Note: the PDK is modified. The flow below ran on ASAP7 with modified .lib files, in which the cells' delays, pin capacitances and power were randomly rescaled. The results are therefore not those of the original ASAP7. The other PDK files (.lef, .gds, wire RC) are unchanged.

<file path="src/rtl/sdram_fifo_pkg.sv">
// Shared types and width helpers for the SDRAM-path FIFOs.
package sdram_fifo_pkg;

    function automatic int fifo_addr_w(input int depth);
        return $clog2(depth);
    endfunction

    typedef struct packed {
        logic full;
        logic empty;
        logic almost_full;
        logic almost_empty;
    } fifo_status_t;

endpackage

</file>
<file path="src/rtl/fifo_mem.sv">
// Dual-port FIFO storage: synchronous write port, asynchronous read port.
module fifo_mem #(
    parameter int DataWidth = 16,
    parameter int Depth     = 8
) (
    input  logic                       i_clk,
    input  logic                       i_wr_en,
    input  logic [$clog2(Depth)-1:0]   i_wr_addr,
    input  logic [DataWidth-1:0]       i_wr_data,
    input  logic [$clog2(Depth)-1:0]   i_rd_addr,
    output logic [DataWidth-1:0]       o_rd_data
);

    logic [DataWidth-1:0] mem [Depth];

    always_ff @(posedge i_clk) begin
        if (i_wr_en) mem[i_wr_addr] <= i_wr_data;
    end

    assign o_rd_data = mem[i_rd_addr];

endmodule

</file>
<file path="src/rtl/sync_fifo_ctrl.sv">
// First-word-fall-through FIFO controller around fifo_mem.
// Define SYNC_FIFO_CTRL_WATERMARK_EN to enable registered almost-full/almost-empty flags.
module sync_fifo_ctrl
    import sdram_fifo_pkg::*;
#(
    parameter int DataWidth      = 16,
    parameter int Depth          = 8,
    parameter int AlmostFullThr  = 6,
    parameter int AlmostEmptyThr = 2
) (
    input  logic                          i_clk,
    input  logic                          i_rst,
    input  logic                          i_flush,
    input  logic                          i_wr_valid,
    output logic                          o_wr_ready,
    input  logic [DataWidth-1:0]          i_wr_data,
    output logic                          o_rd_valid,
    input  logic                          i_rd_ready,
    output logic [DataWidth-1:0]          o_rd_data,
    output logic [fifo_addr_w(Depth):0]   o_count,
    output logic                          o_almost_full,
    output logic                          o_almost_empty
);

    localparam int AddrWidth = fifo_addr_w(Depth);
    typedef logic [AddrWidth:0] ptr_t;
    typedef logic [AddrWidth:0] count_t;

    if (Depth < 2 || (Depth & (Depth - 1)) != 0) begin : g_bad_depth
        $error("sync_fifo_ctrl: Depth must be a power of two >= 2");
    end
    if (AlmostFullThr < 0 || AlmostFullThr > Depth ||
        AlmostEmptyThr < 0 || AlmostEmptyThr > Depth) begin : g_bad_thr
        $error("sync_fifo_ctrl: watermark thresholds must lie in 0..Depth");
    end

    ptr_t         wr_ptr, rd_ptr;
    count_t       count_q, next_count;
    fifo_status_t status;
    logic         wr_fire, rd_fire;
    logic         af_flag, ae_flag;

    always_comb begin
        status              = '0;
        status.empty        = (wr_ptr == rd_ptr);
        status.full         = (wr_ptr[AddrWidth-1:0] == rd_ptr[AddrWidth-1:0]) &&
                              (wr_ptr[AddrWidth] != rd_ptr[AddrWidth]);
        status.almost_full  = af_flag;
        status.almost_empty = ae_flag;
    end

    assign o_wr_ready = !status.full && !i_rst;
    assign o_rd_valid = !status.empty;

    // Flush wins over both handshakes; reset already drops ready on the write side.
    assign wr_fire = i_wr_valid && o_wr_ready && !i_flush;
    assign rd_fire = o_rd_valid && i_rd_ready && !i_flush && !i_rst;

    always_comb begin
        next_count = count_q;
        if (i_rst || i_flush) begin
            next_count = '0;
        end else begin
            case ({wr_fire, rd_fire})
                2'b10:   next_count = count_q + count_t'(1);
                2'b01:   next_count = count_q - count_t'(1);
                default: next_count = count_q;
            endcase
        end
    end

    always_ff @(posedge i_clk) begin
        if (i_rst || i_flush) begin
            wr_ptr  <= '0;
            rd_ptr  <= '0;
            count_q <= '0;
        end else begin
            if (wr_fire) wr_ptr <= wr_ptr + ptr_t'(1);
            if (rd_fire) rd_ptr <= rd_ptr + ptr_t'(1);
            count_q <= next_count;
        end
    end

`ifdef SYNC_FIFO_CTRL_WATERMARK_EN
    localparam count_t AfThr = count_t'(AlmostFullThr);
    localparam count_t AeThr = count_t'(AlmostEmptyThr);

    // Flags look at next_count so they move in the same cycle as o_count.
    always_ff @(posedge i_clk) begin
        if (i_rst) begin
            af_flag <= 1'b0;
            ae_flag <= 1'b1;
        end else begin
            af_flag <= (next_count >= AfThr);
            ae_flag <= (next_count <= AeThr);
        end
    end
`else
    assign af_flag = 1'b0;
    assign ae_flag = 1'b0;
`endif

    assign o_count        = count_q;
    assign o_almost_full  = status.almost_full;
    assign o_almost_empty = status.almost_empty;

    fifo_mem #(
        .DataWidth (DataWidth),
        .Depth     (Depth)
    ) u_mem (
        .i_clk     (i_clk),
        .i_wr_en   (wr_fire),
        .i_wr_addr (wr_ptr[AddrWidth-1:0]),
        .i_wr_data (i_wr_data),
        .i_rd_addr (rd_ptr[AddrWidth-1:0]),
        .o_rd_data (o_rd_data)
    );

    a_no_wr_full:  assert property (@(posedge i_clk) disable iff (i_rst) !(wr_fire && status.full));
    a_no_rd_empty: assert property (@(posedge i_clk) disable iff (i_rst) !(rd_fire && status.empty));
    a_count_max:   assert property (@(posedge i_clk) int'(count_q) <= Depth);
    a_count_ptrs:  assert property (@(posedge i_clk) count_q == ptr_t'(wr_ptr - rd_ptr));

endmodule

</file>
<file path="config.mk">
export PLATFORM = asap7
export DESIGN_NAME = sync_fifo_ctrl
export DESIGN_NICKNAME = d
export VERILOG_FILES = /design/src/rtl/sdram_fifo_pkg.sv /design/src/rtl/fifo_mem.sv /design/src/rtl/sync_fifo_ctrl.sv
export SDC_FILE = /design/constraint.sdc
export NUM_CORES = 1
export LEC_CHECK = 0
export BC_NLDM_LIB_FILES = /design/modified/asap7sc7p5t_AO_RVT_FF_nldm_211120.lib /design/modified/asap7sc7p5t_INVBUF_RVT_FF_nldm_220122.lib /design/modified/asap7sc7p5t_OA_RVT_FF_nldm_211120.lib /design/modified/asap7sc7p5t_SIMPLE_RVT_FF_nldm_211120.lib /design/modified/asap7sc7p5t_SEQ_RVT_FF_nldm_220123.lib
export BUFFER_PORTS_ARGS = -buffer_cell BUFx2_ASAP7_75t_R
export CORE_UTILIZATION = 45
export CORNER = BC
export DETAILED_ROUTE_END_ITERATION = 12
export HOLD_SLACK_MARGIN = 10.0
export RECOVER_POWER = 50
export SKIP_CTS_REPAIR_TIMING = 1
export SYNTH_ARGS = -nofsm -noshare
export SYNTH_HDL_FRONTEND = slang
export SYNTH_SLANG_ARGS = --single-unit
export TNS_END_PERCENT = 10
</file>
<file path="constraint.sdc">
# times in ps, capacitances in fF
create_clock -name i_clk -period 370 [get_ports i_clk]
set_clock_uncertainty 20 [all_clocks]
set_input_delay 18.5 -clock i_clk [delete_from_list [all_inputs] [get_ports i_clk]]
set_output_delay 18.5 -clock i_clk [all_outputs]
set_load 2 [all_outputs]
</file>
<file path="asap7_excerpts/config.mk">
# Excerpt of asap7/config.mk
# The design's config.mk overrides what is set with ?=.
export DONT_USE_CELLS          = *x1p*_ASAP7* *xp*_ASAP7*
export DONT_USE_CELLS          += SDF* ICG*
export MIN_ROUTING_LAYER       ?= M2
export MIN_CLK_ROUTING_LAYER   ?= M4
export MAX_ROUTING_LAYER       ?= M7
</file>
<file path="asap7_excerpts/tech.lef">
# Excerpt of asap7/lef/asap7_tech_1x_201209.lef
LAYER M2
  TYPE ROUTING ;
  DIRECTION HORIZONTAL ;
  WIDTH 0.018 ;
  PITCH 0.045 0.036 ;
END M2
LAYER M3
  TYPE ROUTING ;
  DIRECTION VERTICAL ;
  PITCH 0.036 ;
  WIDTH 0.018 ;
END M3
LAYER M4
  TYPE ROUTING ;
  DIRECTION HORIZONTAL ;
  PITCH 0.048 ;
  WIDTH 0.024 ;
END M4
LAYER M5
  TYPE ROUTING ;
  DIRECTION VERTICAL ;
  PITCH 0.048 ;
  WIDTH 0.024 ;
END M5
LAYER M6
  TYPE ROUTING ;
  DIRECTION HORIZONTAL ;
  PITCH 0.064 ;
  WIDTH 0.032 ;
END M6
LAYER M7
  TYPE ROUTING ;
  DIRECTION VERTICAL ;
  PITCH 0.064 ;
  WIDTH 0.032 ;
  TYPE ROUTING ;
  DIRECTION VERTICAL ;
END M7
# Excerpt of asap7/lef/asap7sc7p5t_28_R_1x_220121a.lef
SITE asap7sc7p5t
  CLASS CORE ;
  SIZE 0.054 BY 0.270 ;
END asap7sc7p5t
</file>
<file path="asap7_excerpts/setRC.tcl">
# Excerpt of asap7/setRC.tcl
# kohm/um and fF/um, for estimates until the routed wires are extracted.
set_layer_rc -layer M2 -resistance 4.62311E-02 -capacitance 1.84542E-01
set_layer_rc -layer M3 -resistance 3.63251E-02 -capacitance 1.53955E-01
set_layer_rc -layer M4 -resistance 2.03083E-02 -capacitance 1.89434E-01
set_layer_rc -layer M5 -resistance 1.93005E-02 -capacitance 1.71593E-01
set_layer_rc -layer M6 -resistance 1.18619E-02 -capacitance 1.76146E-01
set_layer_rc -layer M7 -resistance 1.25311E-02 -capacitance 1.47030E-01
set_wire_rc -signal -resistance 3.23151E-02 -capacitance 1.73323E-01
set_wire_rc -clock -resistance 5.13971E-02 -capacitance 1.44549E-01
</file>
<file path="asap7_excerpts/modified/cells.lib">
/* modified .lib: these are not the original PDK's values */
/* Excerpt of the modified library that the flow read. It holds, for a selection of cell families,
   the type with the most total area after synthesis of run 1. It also covers part of the worst
   setup path after synthesis of run 1. Delay tables are given for some arcs of that path, cut to
   the rows and columns near its slews and loads. Of an arc's conditions, only those that set its
   delay on the path are kept. The other tables are samples, cut to their first index points. Units
   and nominal conditions, the same in each file, are given once. Other cells, attributes and tables
   are omitted. */
/* /design/modified/asap7sc7p5t_AO_RVT_FF_nldm_211120.lib (modified) */
library (asap7sc7p5t_AO_RVT_FF_nldm_211120) {
  delay_model : table_lookup;
  capacitive_load_unit (1,ff);
  leakage_power_unit : "1pW";
  time_unit : "1ps";
  voltage_unit : "1V";
  nom_voltage : 0.77;
  lu_table_template (delay_template_7x7_x1) {
    variable_1 : input_net_transition;
    variable_2 : total_output_net_capacitance;
  }
  cell (AO21x1_ASAP7_75t_R) {
    area : 0.08748;
    leakage_power () {
      value : 96.7778;
    }
    pin (Y) {
      direction : output;
      function : "(A1 * A2) + (B)";
      max_capacitance : 46.08;
    }
    pin (A1) {
      direction : input;
      capacitance : 0.936212;
    }
    pin (A2) {
      direction : input;
      capacitance : 0.957601;
    }
    pin (B) {
      direction : input;
      capacitance : 0.958039;
    }
  }
  cell (AO22x1_ASAP7_75t_R) {
    area : 0.13122;
    pin (Y) {
      direction : output;
      function : "(A1 * A2) + (B1 * B2)";
      max_capacitance : 46.08;
      timing () {
        related_pin : "B1";
        timing_sense : positive_unate;
        timing_type : combinational;
        when : "(!A1 * A2 * B2)";
        cell_rise (delay_template_7x7_x1) {
          index_1 ("5, 10, 20");
          index_2 ("0.72, 1.44, 2.88");
          values ( \
            "15.0232, 17.5319, 21.8635", \
            "15.9356, 18.4395, 22.7721", \
            "17.6318, 20.1518, 24.5021" \
          );
        }
      }
    }
    pin (A1) {
      direction : input;
      capacitance : 0.626833;
    }
    pin (A2) {
      direction : input;
      capacitance : 0.68115;
    }
    pin (B1) {
      direction : input;
      capacitance : 0.663624;
    }
    pin (B2) {
      direction : input;
      capacitance : 0.703855;
    }
  }
}
/* /design/modified/asap7sc7p5t_INVBUF_RVT_FF_nldm_220122.lib (modified) */
library (asap7sc7p5t_INVBUF_RVT_FF_nldm_211120) {
  lu_table_template (delay_template_7x7_x1) {
    variable_1 : input_net_transition;
    variable_2 : total_output_net_capacitance;
  }
  cell (BUFx2_ASAP7_75t_R) {
    area : 0.0729;
    leakage_power () {
      value : 75.6714;
    }
    pin (Y) {
      direction : output;
      function : "A";
      max_capacitance : 92.16;
    }
    pin (A) {
      direction : input;
      capacitance : 0.646287;
    }
  }
  cell (BUFx3_ASAP7_75t_R) {
    area : 0.08748;
    pin (Y) {
      direction : output;
      function : "A";
      max_capacitance : 92.16;
      timing () {
        related_pin : "A";
        timing_sense : positive_unate;
        timing_type : combinational;
        cell_fall (delay_template_7x7_x1) {
          index_1 ("10, 20, 40");
          index_2 ("5.76, 11.52");
          values ( \
            "19.3781, 24.5137", \
            "22.6797, 27.829", \
            "27.8506, 33.1012" \
          );
        }
      }
    }
    pin (A) {
      direction : input;
      capacitance : 0.776735;
    }
  }
  cell (INVx1_ASAP7_75t_R) {
    area : 0.04374;
    leakage_power () {
      value : 33.5947;
    }
    pin (Y) {
      direction : output;
      function : "!A";
      max_capacitance : 46.08;
      timing () {
        related_pin : "A";
        timing_sense : negative_unate;
        timing_type : combinational;
        cell_rise (delay_template_7x7_x1) {
          index_1 ("5, 10");
          index_2 ("0.72, 1.44");
          values ( \
            "4.58177, 6.32393", \
            "5.88563, 7.80744" \
          );
        }
      }
    }
    pin (A) {
      direction : input;
      capacitance : 0.868319;
    }
  }
}
/* /design/modified/asap7sc7p5t_OA_RVT_FF_nldm_211120.lib (modified) */
library (asap7sc7p5t_OA_RVT_FF_nldm_211120) {
  lu_table_template (delay_template_7x7_x1) {
    variable_1 : input_net_transition;
    variable_2 : total_output_net_capacitance;
  }
  power_lut_template (power_template_7x7_x1) {
    variable_1 : input_transition_time;
    variable_2 : total_output_net_capacitance;
  }
  cell (OA211x2_ASAP7_75t_R) {
    area : 0.11664;
    pin (Y) {
      direction : output;
      function : "(A1 * B * C) + (A2 * B * C)";
      max_capacitance : 92.16;
      timing () {
        related_pin : "C";
        timing_sense : positive_unate;
        timing_type : combinational;
        when : "(A1 * A2 * B)";
        cell_fall (delay_template_7x7_x1) {
          index_1 ("10, 20, 40");
          index_2 ("2.88, 5.76, 11.52");
          values ( \
            "24.6389, 28.2481, 34.2692", \
            "27.2016, 30.7991, 36.8484", \
            "32.7371, 36.3242, 42.3456" \
          );
        }
      }
    }
    pin (A1) {
      direction : input;
      capacitance : 0.784691;
    }
    pin (A2) {
      direction : input;
      capacitance : 0.827108;
    }
    pin (B) {
      direction : input;
      capacitance : 0.633675;
    }
    pin (C) {
      direction : input;
      capacitance : 0.648528;
    }
  }
  cell (OA21x2_ASAP7_75t_R) {
    area : 0.10206;
    leakage_power () {
      value : 120.761;
    }
    pin (Y) {
      direction : output;
      function : "(A1 * B) + (A2 * B)";
      max_capacitance : 92.16;
      internal_power () {
        related_pin : "B";
        when : "(!A1 * A2)";
        rise_power (power_template_7x7_x1) {
          index_1 ("5, 10");
          index_2 ("1.44, 2.88, 5.76");
          values ( \
            "0.227733, 0.238272, 0.250016", \
            "0.221545, 0.231384, 0.243753" \
          );
        }
      }
    }
    pin (A1) {
      direction : input;
      capacitance : 0.896618;
    }
    pin (A2) {
      direction : input;
      capacitance : 0.94031;
    }
    pin (B) {
      direction : input;
      capacitance : 0.922665;
    }
  }
}
/* /design/modified/asap7sc7p5t_SIMPLE_RVT_FF_nldm_211120.lib (modified) */
library (asap7sc7p5t_SIMPLE_RVT_FF_nldm_250407) {
  lu_table_template (delay_template_7x7) {
    variable_1 : input_net_transition;
    variable_2 : total_output_net_capacitance;
  }
  power_lut_template (power_template_7x7) {
    variable_1 : input_transition_time;
    variable_2 : total_output_net_capacitance;
  }
  cell (AND2x2_ASAP7_75t_R) {
    area : 0.08748;
    cell_leakage_power : 84.9922;
    leakage_power () {
      value : 84.9922;
    }
    pin (Y) {
      direction : output;
      function : "(A * B)";
      max_capacitance : 92.16;
      timing () {
        related_pin : "A";
        timing_sense : positive_unate;
        timing_type : combinational;
        cell_rise (delay_template_7x7) {
          index_1 ("5, 10");
          index_2 ("1.44, 2.88");
          values ( \
            "14.22, 16.6549", \
            "15.1692, 17.6017" \
          );
        }
      }
    }
    pin (A) {
      direction : input;
      capacitance : 0.678632;
    }
    pin (B) {
      direction : input;
      capacitance : 0.692413;
    }
  }
  cell (FAx1_ASAP7_75t_R) {
    area : 0.20412;
    cell_leakage_power : 122.161;
    leakage_power () {
      value : 122.161;
    }
    pin (CON) {
      direction : output;
      function : "(!A * !B) + (!A * !CI) + (!B * !CI)";
      max_capacitance : 46.08;
      timing () {
        related_pin : "CI";
        timing_sense : negative_unate;
        timing_type : combinational;
        when : "(!A * B)";
        cell_rise (delay_template_7x7) {
          index_1 ("5, 10, 20");
          index_2 ("1.44, 2.88, 5.76");
          values ( \
            "11.8028, 16.9512, 27.1071", \
            "12.7891, 17.9745, 28.1628", \
            "14.8728, 20.0635, 30.289" \
          );
        }
      }
    }
    pin (SN) {
      direction : output;
      function : "(A * B * !CI) + (A * !B * CI) + (!A * B * CI) + (!A * !B * !CI)";
      max_capacitance : 46.08;
    }
    pin (A) {
      direction : input;
      capacitance : 2.10458;
    }
    pin (B) {
      direction : input;
      capacitance : 2.30924;
    }
    pin (CI) {
      direction : input;
      capacitance : 1.70083;
    }
  }
  cell (NAND2x1_ASAP7_75t_R) {
    area : 0.08748;
    cell_leakage_power : 50.3857;
    leakage_power () {
      value : 50.3857;
    }
    pin (Y) {
      direction : output;
      function : "(!A) + (!B)";
      max_capacitance : 46.08;
      timing () {
        related_pin : "A";
        timing_sense : negative_unate;
        timing_type : combinational;
        cell_rise (delay_template_7x7) {
          index_1 ("5, 10");
          index_2 ("0.72, 1.44, 2.88");
          values ( \
            "5.27336, 6.6349, 9.28152", \
            "6.38791, 7.75758, 10.4222" \
          );
        }
      }
      internal_power () {
        related_pin : "B";
        rise_power (power_template_7x7) {
          index_1 ("5, 10");
          index_2 ("0.72, 1.44");
          values ( \
            "0.240863, 0.263341", \
            "0.219681, 0.239183" \
          );
        }
      }
    }
    pin (A) {
      direction : input;
      capacitance : 1.46741;
    }
    pin (B) {
      direction : input;
      capacitance : 1.46955;
    }
  }
  cell (NOR2x1_ASAP7_75t_R) {
    area : 0.08748;
    cell_leakage_power : 50.0015;
    leakage_power () {
      value : 50.0015;
    }
    pin (Y) {
      direction : output;
      function : "(!A * !B)";
      max_capacitance : 46.08;
      timing () {
        related_pin : "A";
        timing_sense : negative_unate;
        timing_type : combinational;
        cell_rise (delay_template_7x7) {
          index_1 ("5, 10, 20");
          index_2 ("0.72, 1.44");
          values ( \
            "6.0407, 7.72253", \
            "7.12574, 8.86125", \
            "8.52362, 10.5928" \
          );
        }
      }
    }
    pin (A) {
      direction : input;
      capacitance : 1.30733;
    }
    pin (B) {
      direction : input;
      capacitance : 1.32503;
    }
  }
  cell (OR3x1_ASAP7_75t_R) {
    area : 0.08748;
    cell_leakage_power : 72.0786;
    leakage_power () {
      value : 72.0786;
    }
    pin (Y) {
      direction : output;
      function : "(A) + (B) + (C)";
      max_capacitance : 46.08;
    }
    pin (A) {
      direction : input;
      capacitance : 0.745212;
    }
    pin (B) {
      direction : input;
      capacitance : 0.699033;
    }
    pin (C) {
      direction : input;
      capacitance : 0.736746;
    }
  }
  cell (OR4x1_ASAP7_75t_R) {
    area : 0.10206;
    pin (Y) {
      direction : output;
      function : "(A) + (B) + (C) + (D)";
      max_capacitance : 46.08;
      timing () {
        related_pin : "D";
        timing_sense : positive_unate;
        timing_type : combinational;
        cell_fall (delay_template_7x7) {
          index_1 ("10, 20");
          index_2 ("0.72, 1.44, 2.88");
          values ( \
            "31.7896, 35.2691, 40.9585", \
            "33.6121, 37.1011, 42.7903" \
          );
        }
      }
    }
    pin (A) {
      direction : input;
      capacitance : 0.7489;
    }
    pin (B) {
      direction : input;
      capacitance : 0.699555;
    }
    pin (C) {
      direction : input;
      capacitance : 0.698061;
    }
    pin (D) {
      direction : input;
      capacitance : 0.718705;
    }
  }
  cell (TIELOx1_ASAP7_75t_R) {
    area : 0.04374;
    cell_leakage_power : 0.799376;
    leakage_power () {
      value : 0.799376;
    }
    pin (L) {
      direction : output;
      function : "0";
    }
  }
  cell (XNOR2x2_ASAP7_75t_R) {
    area : 0.16038;
    cell_leakage_power : 168.258;
    leakage_power () {
      value : 168.258;
    }
    pin (Y) {
      direction : output;
      function : "(A * B) + (!A * !B)";
      max_capacitance : 92.16;
    }
    pin (A) {
      direction : input;
      capacitance : 1.645;
    }
    pin (B) {
      direction : input;
      capacitance : 1.5418;
    }
  }
  cell (XOR2x2_ASAP7_75t_R) {
    area : 0.16038;
    pin (Y) {
      direction : output;
      function : "(A * !B) + (!A * B)";
      max_capacitance : 92.16;
      timing () {
        related_pin : "A";
        timing_sense : non_unate;
        timing_type : combinational;
        cell_fall (delay_template_7x7) {
          index_1 ("40, 80");
          index_2 ("1.44, 2.88, 5.76");
          values ( \
            "33.4786, 36.542, 41.5318", \
            "42.3229, 45.5172, 50.6566" \
          );
        }
      }
    }
    pin (A) {
      direction : input;
      capacitance : 1.51366;
    }
    pin (B) {
      direction : input;
      capacitance : 1.64424;
    }
  }
}
/* /design/modified/asap7sc7p5t_SEQ_RVT_FF_nldm_220123.lib (modified) */
library (asap7sc7p5t_SEQ_RVT_FF_nldm_220123) {
  lu_table_template (delay_template_7x7) {
    variable_1 : input_net_transition;
    variable_2 : total_output_net_capacitance;
  }
  power_lut_template (passive_power_template_7x1) {
    variable_1 : input_transition_time;
  }
  cell (DFFHQNx1_ASAP7_75t_R) {
    area : 0.2916;
    leakage_power () {
      value : 84.3909;
    }
    pin (QN) {
      direction : output;
      function : "IQN";
      max_capacitance : 46.08;
      timing () {
        related_pin : "CLK";
        timing_sense : non_unate;
        timing_type : rising_edge;
        cell_rise (delay_template_7x7) {
          index_1 ("5, 10");
          index_2 ("5.76, 11.52");
          values ( \
            "59.9134, 78.425", \
            "61.7228, 80.2496" \
          );
        }
      }
    }
    pin (CLK) {
      direction : input;
      capacitance : 0.699493;
      internal_power () {
        when : "(!D * !QN)";
        fall_power (passive_power_template_7x1) {
          index_1 ("5, 10, 20");
          values ( \
            "0.817531, 0.810932, 0.805058" \
          );
        }
      }
    }
    pin (D) {
      direction : input;
      capacitance : 0.832609;
    }
    ff (IQN,IQNN) {
      clocked_on : "CLK";
      next_state : "!D";
    }
  }
}
</file>
The following results are with the modified .lib, not the original.
Cells and area after synthesis of run 1, for the excerpt's cell types

Instances and area:

| library cell                  | number | total area (sq um) |
|---|---|---|
| DFFHQNx1                      | 143    | 41.699 |
| NAND2x1                       | 181    | 15.834 |
| OA21x2                        | 145    | 14.799 |
| OA211x2                       | 50     | 5.832 |
| BUFx2                         | 54     | 3.937 |
| INVx1                         | 64     | 2.799 |
| AO21x1                        | 22     | 1.925 |
| OR3x1                         | 19     | 1.662 |
| BUFx3                         | 15     | 1.312 |
| AND2x2                        | 11     | 0.962 |
| XNOR2x2                       | 5      | 0.802 |
| XOR2x2                        | 5      | 0.802 |
| NOR2x1                        | 4      | 0.350 |
| OR4x1                         | 3      | 0.306 |
| AO22x1                        | 2      | 0.262 |
| FAx1                          | 1      | 0.204 |
| TIELOx1                       | 1      | 0.044 |
| types not in the excerpt (14) | 67     | 8.063 |
| total                         | 792    | 101.593 |

Slew, load and delay along the worst setup path after synthesis of run 1

OpenSTA, ideal clock, no wires.

Path kind: reg-to-reg
Clock arrival at the launching flip-flop: 0.0 ps

Arcs:

| library cell | timing arc | edge in and out | input slew (ps) | load capacitance (fF) | arc delay (ps) |
|---|---|---|---|---|---|
| DFFHQNx1     | CLK to QN  | rise to rise    | 0.0             | 6.39                  | 60.1 |
| XOR2x2       | A to Y     | rise to fall    | 52.8            | 1.46                  | 36.3 |
| OR4x1        | D to Y     | fall to fall    | 11.3            | 0.78                  | 32.3 |
| BUFx3        | A to Y     | fall to fall    | 12.4            | 9.38                  | 23.4 |
| OA211x2      | C to Y     | fall to fall    | 19.9            | 3.82                  | 28.3 |
| FAx1         | CI to CON  | fall to rise    | 13.4            | 2.80                  | 18.4 |
| OA21x2       | B to Y     | rise to rise    | 32.9            | 2.12                  | 17.1 |
| AO22x1       | B1 to Y    | rise to rise    | 8.7             | 0.96                  | 16.5 |
| AO21x1       | A2 to Y    | rise to rise    | 10.7            | 0.83                  | 14.3 |

Data arrival time: 246.8 ps
Required time: 332.2 ps
Slack: 85.4 ps

The following results are with the modified .lib, not the original.
==> metrics.txt, run 1 <==
Buffers on Ports=42; TritonCTS Buffers=17; top cells by area, synth=DFFHQNx1 41%, NAND2x1 16%, OA21x2 15%; simple-gate share of the synthesized area=0.220; async set-reset flop share out of synthesis=0; share of layout cells above drive strength 1=0.485; First-pass DRT Iterations=4; critical path type=register to register; final setup fails=0; Post-Place Cell Area=103 um2; post-synth cell types=31; gpl congestion=0.541; reg2reg path depth=6; clock latency on the worst-skew pair=71 ps; Via density=6.78; detailed-route via count=7019; largest family of logic cells by synthesized area=compound AO/OA/AOI/OAI gates; Synth Warn #=1; XOR/XNOR Fraction of Synth Area=0.0210; critical path startpoint category=register; WL final=1950 um; Hold WC Path Type=input pin to register; Critical Path AT=388 ps; Cell Pwr Density=15500 nW/um2; post-synthesis register bit count=143; complex-gate fraction of the synthesized area=0.250; FF+latch area=41.7 um2; Finished Cell Area=117 um2; Seq/Total Area, Yosys=0.410; final setup TNS=0 ps; Slew Viols, Final=0; CORE AREA=222 um2; synthesized cell area=102 um2; Starting Density=0.457; top cell type's share of synthesized area=0.410; # nets final=934; Maximum Capacitance Violations=0; delay-heaviest family, CP=simple AND/OR/NAND/NOR gates; wire per inst=1.88 um; clock slew at reported path FFs=18 ps; Starting DRT DRC Count=117; worst hold endpoint=u_mem.mem[2][6]; Placed Instances=883; Mapped Cells=792; die area=290 um2; worst hold stages=7; area delta synth->final=15.3%; number of global-route vias before repair=6104; Non-Filler Instances=1035; Die H=17.0 um; fin crit share=0.941; Inserted Diodes=0; # H-tree levels=4; CTS Sinks=143; Overall Global Routing Usage=0.0812; grt ovf=0; status=finished, final reports clean; Remaining DRCs=0; Hold Crit Start=i_wr_data[6]; RR Endpoint=u_mem.mem[6][0]; R2R Path Start=rd_ptr[0]; Yosys top cell by area=DFFHQNx1; setup slack, reg-to-reg=22 ps; RSZ-0062 raised after global routing=false; I/O pin count=45; deepest clock path buffer count=2; area of the multi-input gates=50.1 um2; Rel. slew slack=0.428; critical path fanouts, max=32; synthesized-area fraction occupied by adder cells=0.00201; Layout Utilization=0.528; Routed Antenna Nets=0; FP Rows=55; Setup crit end kind=register; crit-path most repeated cell=BUFx2; final-layout fill cell count=1141; average size of a mapped cell=0.128 um2; Crit path buffers/inverters=2; Hold Fails Final Rpt=0; Slowest cell on crit path=BUFx2; main flop type after synthesis=DFFHQNx1; max incr delay on CP=69 ps; dpl hpwl=1170 um; crit-path cells=XNOR2x1, AND4x1, OR5x1, BUFx2, OA21x2, BUFx2; Pleak=69.0 nW; fin crit period=348 ps; CP required=409 ps; Synth top cells by count=181 x NAND2x1, 145 x OA21x2, 143 x DFFHQNx1; largest net degree at the start of global routing=65; Peak VDD IR=4.83 mV; f_max=2870 MHz; TritonCTS clock tree=built; slew of the pin with the lowest slew margin=183 ps; global-route wire length before repair=2970 um; Die X=17.0 um; most frequent cell after synthesis=NAND2x1; CTS Root Cell=BUFx4
==> where the power goes <==
| group | switching, mW | leakage (nW) | internal, mW |
|---|---|---|---|
| Clock | 0.315 | 4.57 | 0.527 |
| Sequential | 0.0350 | 10.8 | 0.703 |
| Combinational | 0.0887 | 53.6 | 0.146 |
==> metal layers <==
layer  wire [um]  GRT usage  vias to the layer above
M3           984      0.167                      265
M1             -          -                     2832
M7             0          0                        -
M5            40     0.0200                        0
M4           116     0.0230                       55
M2           807      0.185                     3867
M6             0          0                        0
==> kinds of logic (layout without fill, tap and decap cells) <==
kind of cell             Yosys count  in the layout
AND/OR/NAND/NOR                  251            251
AO/OA/AOI/OAI                    239            239
buffers and inverters            144            276
flip-flops                       143            143
XOR/XNOR                          13             13
adder cells (fa/ha/maj)            1              1
other                              1              2
==> worst reg2reg max path, stage by stage (launching register included) <==
cell	delay [ps]
DFFHQNx1	67
XNOR2x1	29
AND4x1	60
OR5x1	38
BUFx2	69
OA21x2	39
BUFx2	14
==> how the worst max path moves through the flow <==
stage	startpoint	end	slack, ps	depth (start not counted)
after detailed placement	rd_ptr[1]	u_mem.mem[7][5]	65	6
after global routing	rd_ptr[0]	u_mem.mem[6][0]	13	6
final	rd_ptr[0]	u_mem.mem[6][0]	22	6
after CTS	register	o_rd_data[7]	32	5
after floorplan	rd_ptr[0]	o_count[2]	85	8
after global placement	rd_ptr[1]	wr_ptr[3]	70	5
==> layout make-up <==
class,count,share of cell area
Clock buffer,22,0.0394
Clock inverter,10,0.00771
Tie cell,2,0.000747
Sequential cell,143,0.356
Multi-Input combinational cell,504,0.427
Tap cell,110,0.0274
Timing Repair Buffer,180,0.117
Inverter,64,0.0239
==> per-stage QoR <==
stage	worst slack [ps]	hold WS, ps	power [mW]
floorplan	85.4	21.9	0.926
global placement	69.8	24.0	0.957
detailed placement	65.1	24.1	0.958
CTS	32.1	-54.3	1.78
global route	13.1	10.4	1.85
finish	21.9	9.69	1.81
==> flip-flops by register name, indices dropped and copies added (netlist names), named ones only <==
signal     count
u_mem.mem    128
rd_ptr         4
o_count        4
wr_ptr         4
==> layout by cell type, fill, tap and decap left out, drive strengths merged, types with 7 or more instances in the layout <==
cell type and n:
AO21 22, BUF 202, OR2 17, OAI21 16, DFFHQN 143, XNOR2 8, OA21 145, AND2 11
INV 74, OA211 50, OR5 7, OR3 19, NAND2 181
Power figures use the tool's default switching activity.
==> run 2, diff against run 1 <==
--- a/config.mk
+++ b/config.mk
@@ -7,6 +7,7 @@
 export LEC_CHECK = 0
 export BC_NLDM_LIB_FILES = /design/modified/asap7sc7p5t_AO_RVT_FF_nldm_211120.lib /design/modified/asap7sc7p5t_INVBUF_RVT_FF_nldm_220122.lib /design/modified/asap7sc7p5t_OA_RVT_FF_nldm_211120.lib /design/modified/asap7sc7p5t_SIMPLE_RVT_FF_nldm_211120.lib /design/modified/asap7sc7p5t_SEQ_RVT_FF_nldm_220123.lib
 export BUFFER_PORTS_ARGS = -buffer_cell BUFx2_ASAP7_75t_R
+export CORE_MARGIN = 1
 export CORE_UTILIZATION = 45
 export CORNER = BC
 export DETAILED_ROUTE_END_ITERATION = 12
==> constraint.sdc (replaced) <==
# times in ps, capacitances in fF
create_clock -name i_clk -period 420 [get_ports i_clk]
set_clock_uncertainty 20 [all_clocks]
set_input_delay 21 -clock i_clk [delete_from_list [all_inputs] [get_ports i_clk]]
set_output_delay 21 -clock i_clk [all_outputs]
set_load 2 [all_outputs]
The following results are with the modified .lib, not the original.
==> run 2 against run 1 <==
  * Critical path type unchanged
  * Critical endpoint is now u_mem.mem[3][5]
  * Sequential share of layout area grew 0.17 points
  * Maximum frequency shrank 6.9%
  * Critical path depth grew 1
  * Via count shrank 0.46%
  * Sequential power shrank 12%
==> metrics.txt, run 2 (synthesized netlist as in run 1, its figures left out) <==
Inserted Diodes=0 (unchanged); Via density=6.78 (about the same); TritonCTS clock tree=built; RSZ-0062 raised after global routing=false; Hold Crit Start=i_wr_data[6]; reg2reg path depth=7 (+1); most frequent cells in the layout=181 x NAND2x1, 170 x BUFx2, 145 x OA21x2; deepest clock path buffer count=2 (unchanged); Setup crit end kind=register; fin crit share=0.890 (-0.0507); worst hold stages=7 (unchanged); CORE AREA=222 um2 (unchanged); f_max=2670 MHz (-6.9%); Pleak=67.5 nW (-2.2%); M2 Usage GRT=0.186 (+0.000433); Layout Utilization=0.525 (-0.00256); critical path type=register to register; Die X=17.0 um (unchanged); Peak VDD IR=4.59 mV (-5.0%); Maximum Capacitance Violations=0 (unchanged); GRT Max-Usage Layer=M2; CTS Sinks=143 (unchanged); R2R Path Start=wr_ptr[0]; Starting DRT DRC Count=91 (-22%); Most flops, register=u_mem.mem; Overall Global Routing Usage=0.0802 (-0.000991); slew of the pin with the lowest slew margin=178 ps (-4.52 ps); Remaining DRCs=0 (unchanged); Slowest cell on crit path=DFFHQNx1; worst hold endpoint=u_mem.mem[1][6]; critical path startpoint category=register; wire per inst=1.88 um (about the same); Rel. slew slack=0.443 (+0.0141); final setup TNS=0 ps (unchanged); WL final=1940 um (-0.56%); Hold Fails Final Rpt=0 (unchanged); CP required=461 ps (+51 ps); most common cell after layout, fill and taps aside=NAND2x1; crit-path most repeated cell=BUFx2; number of global-route vias before repair=6018 (-1.4%); clock slew at reported path FFs=15 ps (-3 ps); Die H=17.0 um (unchanged); crit-path cells=XNOR2x1, AND4x1, OR5x1, BUFx2, NAND2x1, OA21x2, BUFx2; Routed Antenna Nets=0 (unchanged); dpl ws=92.0 ps (+26.8 ps); final-layout fill cell count=1125 (-1.4%); Hold WC Path Type=input pin to register; First-pass DRT Iterations=3 (-1); dpl hpwl=1130 um (-3.9%); setup slack, reg-to-reg=46 ps (+24 ps); gpl congestion=0.520 (-3.8%); final setup fails=0 (unchanged); die area=290 um2 (unchanged); I/O pin count=45 (unchanged); area delta synth->final=14.8%; share of layout cells above drive strength 1=0.483 (-0.00280); critical path fanouts, max=32 (unchanged); Critical Path AT=415 ps (+27 ps); M4 Use GR=0.0245 (+0.00151); detailed-route via count=6987 (-0.46%); fin crit period=374 ps (+25.8 ps); largest net degree at the start of global routing=81 (+25%); max incr delay on CP=80 ps (+11 ps); grt ovf=0 (unchanged); GR Util M3=0.161 (-0.00578); status=finished, final reports clean; final hold slack=16.5 ps (+6.80 ps); Cell Pwr Density=13800 nW/um2 (-11%); RR Endpoint=u_mem.mem[3][5]; CTS Root Cell=BUFx4; clock latency on the worst-skew pair=71 ps (about the same); Finished Cell Area=117 um2 (-0.48%); max FFs per register=128 (unchanged); Worst Slack Setup Final=46.1 ps (+24.2 ps); Buffers on Ports=42 (unchanged); Starting Density=0.457 (unchanged); Post-Place Cell Area=102 um2 (-0.99%); FP Rows=55 (unchanged); global-route wire length before repair=2930 um (-1.5%); # H-tree levels=4 (unchanged); Slew Viols, Final=0 (unchanged); TritonCTS Buffers=17 (unchanged); # nets final=929 (-0.54%)
run 2: cell types whose count changed in the layout (fill, tap and decap cells not counted), sizes merged:
cell	change
BUF	-6
CKINVDC	+1
run 2: worst max-delay path by stage:
stage / cells past startpoint / slack (ps) / from / endpoint
3_5_place_dp: 6 / 92 / wr_ptr[0] / u_mem.mem[7][5]
6_report: 7 / 46 / wr_ptr[0] / u_mem.mem[3][5]
3_3_place_gp: 6 / 98 / wr_ptr[0] / u_mem.mem[7][10]
5_1_grt: 7 / 41 / wr_ptr[0] / u_mem.mem[3][3]
4_1_cts: 5 / 84 / register / o_rd_data[12]
2_1_floorplan: 8 / 135 / rd_ptr[0] / o_count[2]
run 2: where the power goes:
group          internal [mW]  leakage, nW  switching (mW)  total, mW
registers              0.620         10.8          0.0311      0.651
clock network          0.453         4.64           0.293      0.746
logic                  0.130         52.0          0.0780      0.208
run 2: cell type report:
cell class	instances	area, um2	area share
repair buffers	175	12.9	0.111
well taps	110	3.21	0.0275
multi-input cells	504	50.1	0.429
clock inverters	11	1.34	0.0115
inverters	64	2.80	0.0240
tie cells	2	0.0875	0.000750
flip-flops and latches	143	41.7	0.358
clock buffers	21	4.43	0.0380
run 2: metal layers:
layer / share of wire / wire length (um) / vias up
M1: - / - / 2821
M2: 0.42 / 807 / 3854
M3: 0.50 / 971 / 262
M4: 0.063 / 122 / 50
M5: 0.019 / 36 / 0
M6: 0 / 0 / 0
M7: 0 / 0 / -
run 2: metrics by stage:
stage               std cells  total power, mW
finish                   1030             1.60
global route             1030             1.64
CTS                       910             1.58
detailed placement        878            0.843
global placement          878            0.842
floorplan                 793            0.816
run 2: critical path: cells and delay by family (launching register included):
kind            cells  cell delay (ps)
xor+xnor            1               33
compound gates      1               14
flops               1               80
simple gates        3              116
buf+inv             2               81
==> run 3, diff against run 2 <==
--- a/config.mk
+++ b/config.mk
@@ -7,6 +7,7 @@
 export LEC_CHECK = 0
 export BC_NLDM_LIB_FILES = /design/modified/asap7sc7p5t_AO_RVT_FF_nldm_211120.lib /design/modified/asap7sc7p5t_INVBUF_RVT_FF_nldm_220122.lib /design/modified/asap7sc7p5t_OA_RVT_FF_nldm_211120.lib /design/modified/asap7sc7p5t_SIMPLE_RVT_FF_nldm_211120.lib /design/modified/asap7sc7p5t_SEQ_RVT_FF_nldm_220123.lib
 export BUFFER_PORTS_ARGS = -buffer_cell BUFx2_ASAP7_75t_R
+export CORE_ASPECT_RATIO = 1.25
 export CORE_MARGIN = 1
 export CORE_UTILIZATION = 45
 export CORNER = BC
--- a/constraint.sdc
+++ b/constraint.sdc
@@ -3,4 +3,4 @@
 set_clock_uncertainty 20 [all_clocks]
 set_input_delay 21 -clock i_clk [delete_from_list [all_inputs] [get_ports i_clk]]
 set_output_delay 21 -clock i_clk [all_outputs]
-set_load 2 [all_outputs]
+set_load 10 [all_outputs]
The following results are with the modified .lib, not the original.
==> run 3 against run 2 <==
  * Setup slack worse by 11 ps
  * Power up 3.0%
  * Global-route usage up 0.29 points
  * Flip-flop and latch count unchanged
  * Largest power group unchanged
  * Highest routed layer unchanged
==> metrics.txt, run 3 (synthesized netlist as in run 1, its figures left out) <==
status=finished, final reports clean; WL final=2000 um (+3.3%); Starting DRT DRC Count=123 (+35%); M3 routed WL=1000 um (+3.1%); R2R Path Start=wr_ptr[1]; Most flops, register=u_mem.mem; CORE AREA=221 um2 (-0.70%); TritonCTS Buffers=17 (unchanged); critical path fanouts, max=20 (-38%); fin crit period=385 ps (+10.9 ps); CP required=461 ps (about the same); Peak VDD IR=4.46 mV (-2.8%); Via density=6.66 (-1.8%); Layout Utilization=0.531 (+0.00583); Routed Antenna Nets=0 (unchanged); worst hold stages=7 (unchanged); Buffers on Ports=42 (unchanged); Slew Viols, Final=0 (unchanged); Remaining DRCs=0 (unchanged); # H-tree levels=4 (unchanged); Die H=18.8 um (+10%); fin crit share=0.916 (+0.0260); final setup fails=0 (unchanged); Pleak=68.1 nW (+0.94%); max FFs per register=128 (unchanged); M4 WL=141 um (+16%); global-route wire length before repair=3080 um (+5.3%); die area=290 um2 (+0.13%); clock slew at reported path FFs=16 ps (about the same); deepest clock path buffer count=2 (unchanged); area delta synth->final=15.2%; f_max=2600 MHz (-2.8%); clock latency on the worst-skew pair=70 ps (about the same); detailed-route via count=6945 (-0.60%); largest net degree at the start of global routing=65 (-20%); Placed Instances=893 (+1.7%); grt ovf=0 (unchanged); slew of the pin with the lowest slew margin=175 ps (-3.81 ps); max incr delay on CP=110 ps (+30 ps); Worst setup startpoint=wr_ptr[1]; wire per inst=1.92 um (+2.0%); Cell Pwr Density=14100 nW/um2 (+2.6%); Maximum Capacitance Violations=0 (unchanged); critical path type=register to register; dpl hpwl=1210 um (+7.8%); Hold Fails Final Rpt=0 (unchanged); Starting Density=0.461 (+0.00323); Overall Global Routing Usage=0.0831 (+0.00287); TritonCTS clock tree=built; CTS Root Cell=BUFx4; most common cell after layout, fill and taps aside=NAND2x1; CTS Sinks=143 (unchanged); final setup TNS=0 ps (unchanged); FP Rows=61 (+11%); I/O pin count=45 (unchanged); Crit path buffers/inverters=2 (unchanged); Hold Crit Start=i_wr_data[15]; Critical Path AT=425 ps (+11 ps); share of layout cells above drive strength 1=0.482 (-0.000524); gpl congestion=0.530 (+1.9%); Slowest cell on crit path=OR5x1; final hold slack=15.6 ps (-0.862 ps); Die X=15.4 um (-9.3%); Inserted Diodes=0 (unchanged); Hold WC Path Type=input pin to register; RSZ-0062 raised after global routing=false; CP Depth=7 (unchanged); crit-path cells=XNOR2x1, AND4x1, OR5x1, BUFx6f, NAND2x1, OA21x2, BUFx2; M2 wire length=830 um (+2.9%); most frequent cells in the layout=181 x NAND2x1, 167 x BUFx2, 145 x OA21x2; Non-Filler Instances=1043 (+1.3%); number of global-route vias before repair=6066 (+0.80%); Setup crit end kind=register; reg2reg path depth=7 (unchanged); # nets final=930 (+0.11%); delay-heaviest family, CP=simple AND/OR/NAND/NOR gates; critical path startpoint category=register; First-pass DRT Iterations=4 (+1); Rel. slew slack=0.454 (+0.0119)
-- run 3: through the flow --
stage               cell area, um2  total power [mW]  setup WS (ps)
floorplan                      102             0.850            124
global placement               103             0.878           95.6
detailed placement             103             0.879           92.8
CTS                            109              1.63           44.4
global route                   117              1.68           25.2
finish                         117              1.65           35.2
-- run 3: path summary, 6_finish.rpt --
kind,end,slack (ps)
max,u_mem.mem[7][9],35
min,u_mem.mem[1][15],16
max reg2reg,u_mem.mem[7][9],35
min reg2reg,u_mem.mem[6][8],27
-- run 3: cell type report --
cell class | count | area [um2]
clock inverters | 6 | 0.496
well taps | 122 | 3.56
tie cells | 2 | 0.0875
clock buffers | 26 | 5.16
fillers | 1153 | 103
flip-flops and latches | 143 | 41.7
multi-input cells | 504 | 50.0
repair buffers | 176 | 13.2
inverters | 64 | 2.80
-- run 3: report_power, final --
group          internal (mW)  switching, mW  total [mW]  leakage [nW]
clock                  0.498          0.264       0.762          4.64
sequential             0.620         0.0307       0.651          10.8
combinational          0.128          0.112       0.240          52.7
-- run 3: worst register-to-register path, stage delays in order, from the launching register on --
cell      delay [ps]
DFFHQNx1          76
XNOR2x1           31
AND4x1            48
OR5x1            110
BUFx6f            49
NAND2x1           15
OA21x2            13
BUFx2             13
-- run 3: metal layers --
metal	up-vias	global-route usage	share of wire
M7	-	0	0
M6	0	0	0
M5	0	0.0168	0.013
M4	28	0.0239	0.070
M3	284	0.168	0.50
M2	3811	0.196	0.41
M1	2822	-	-
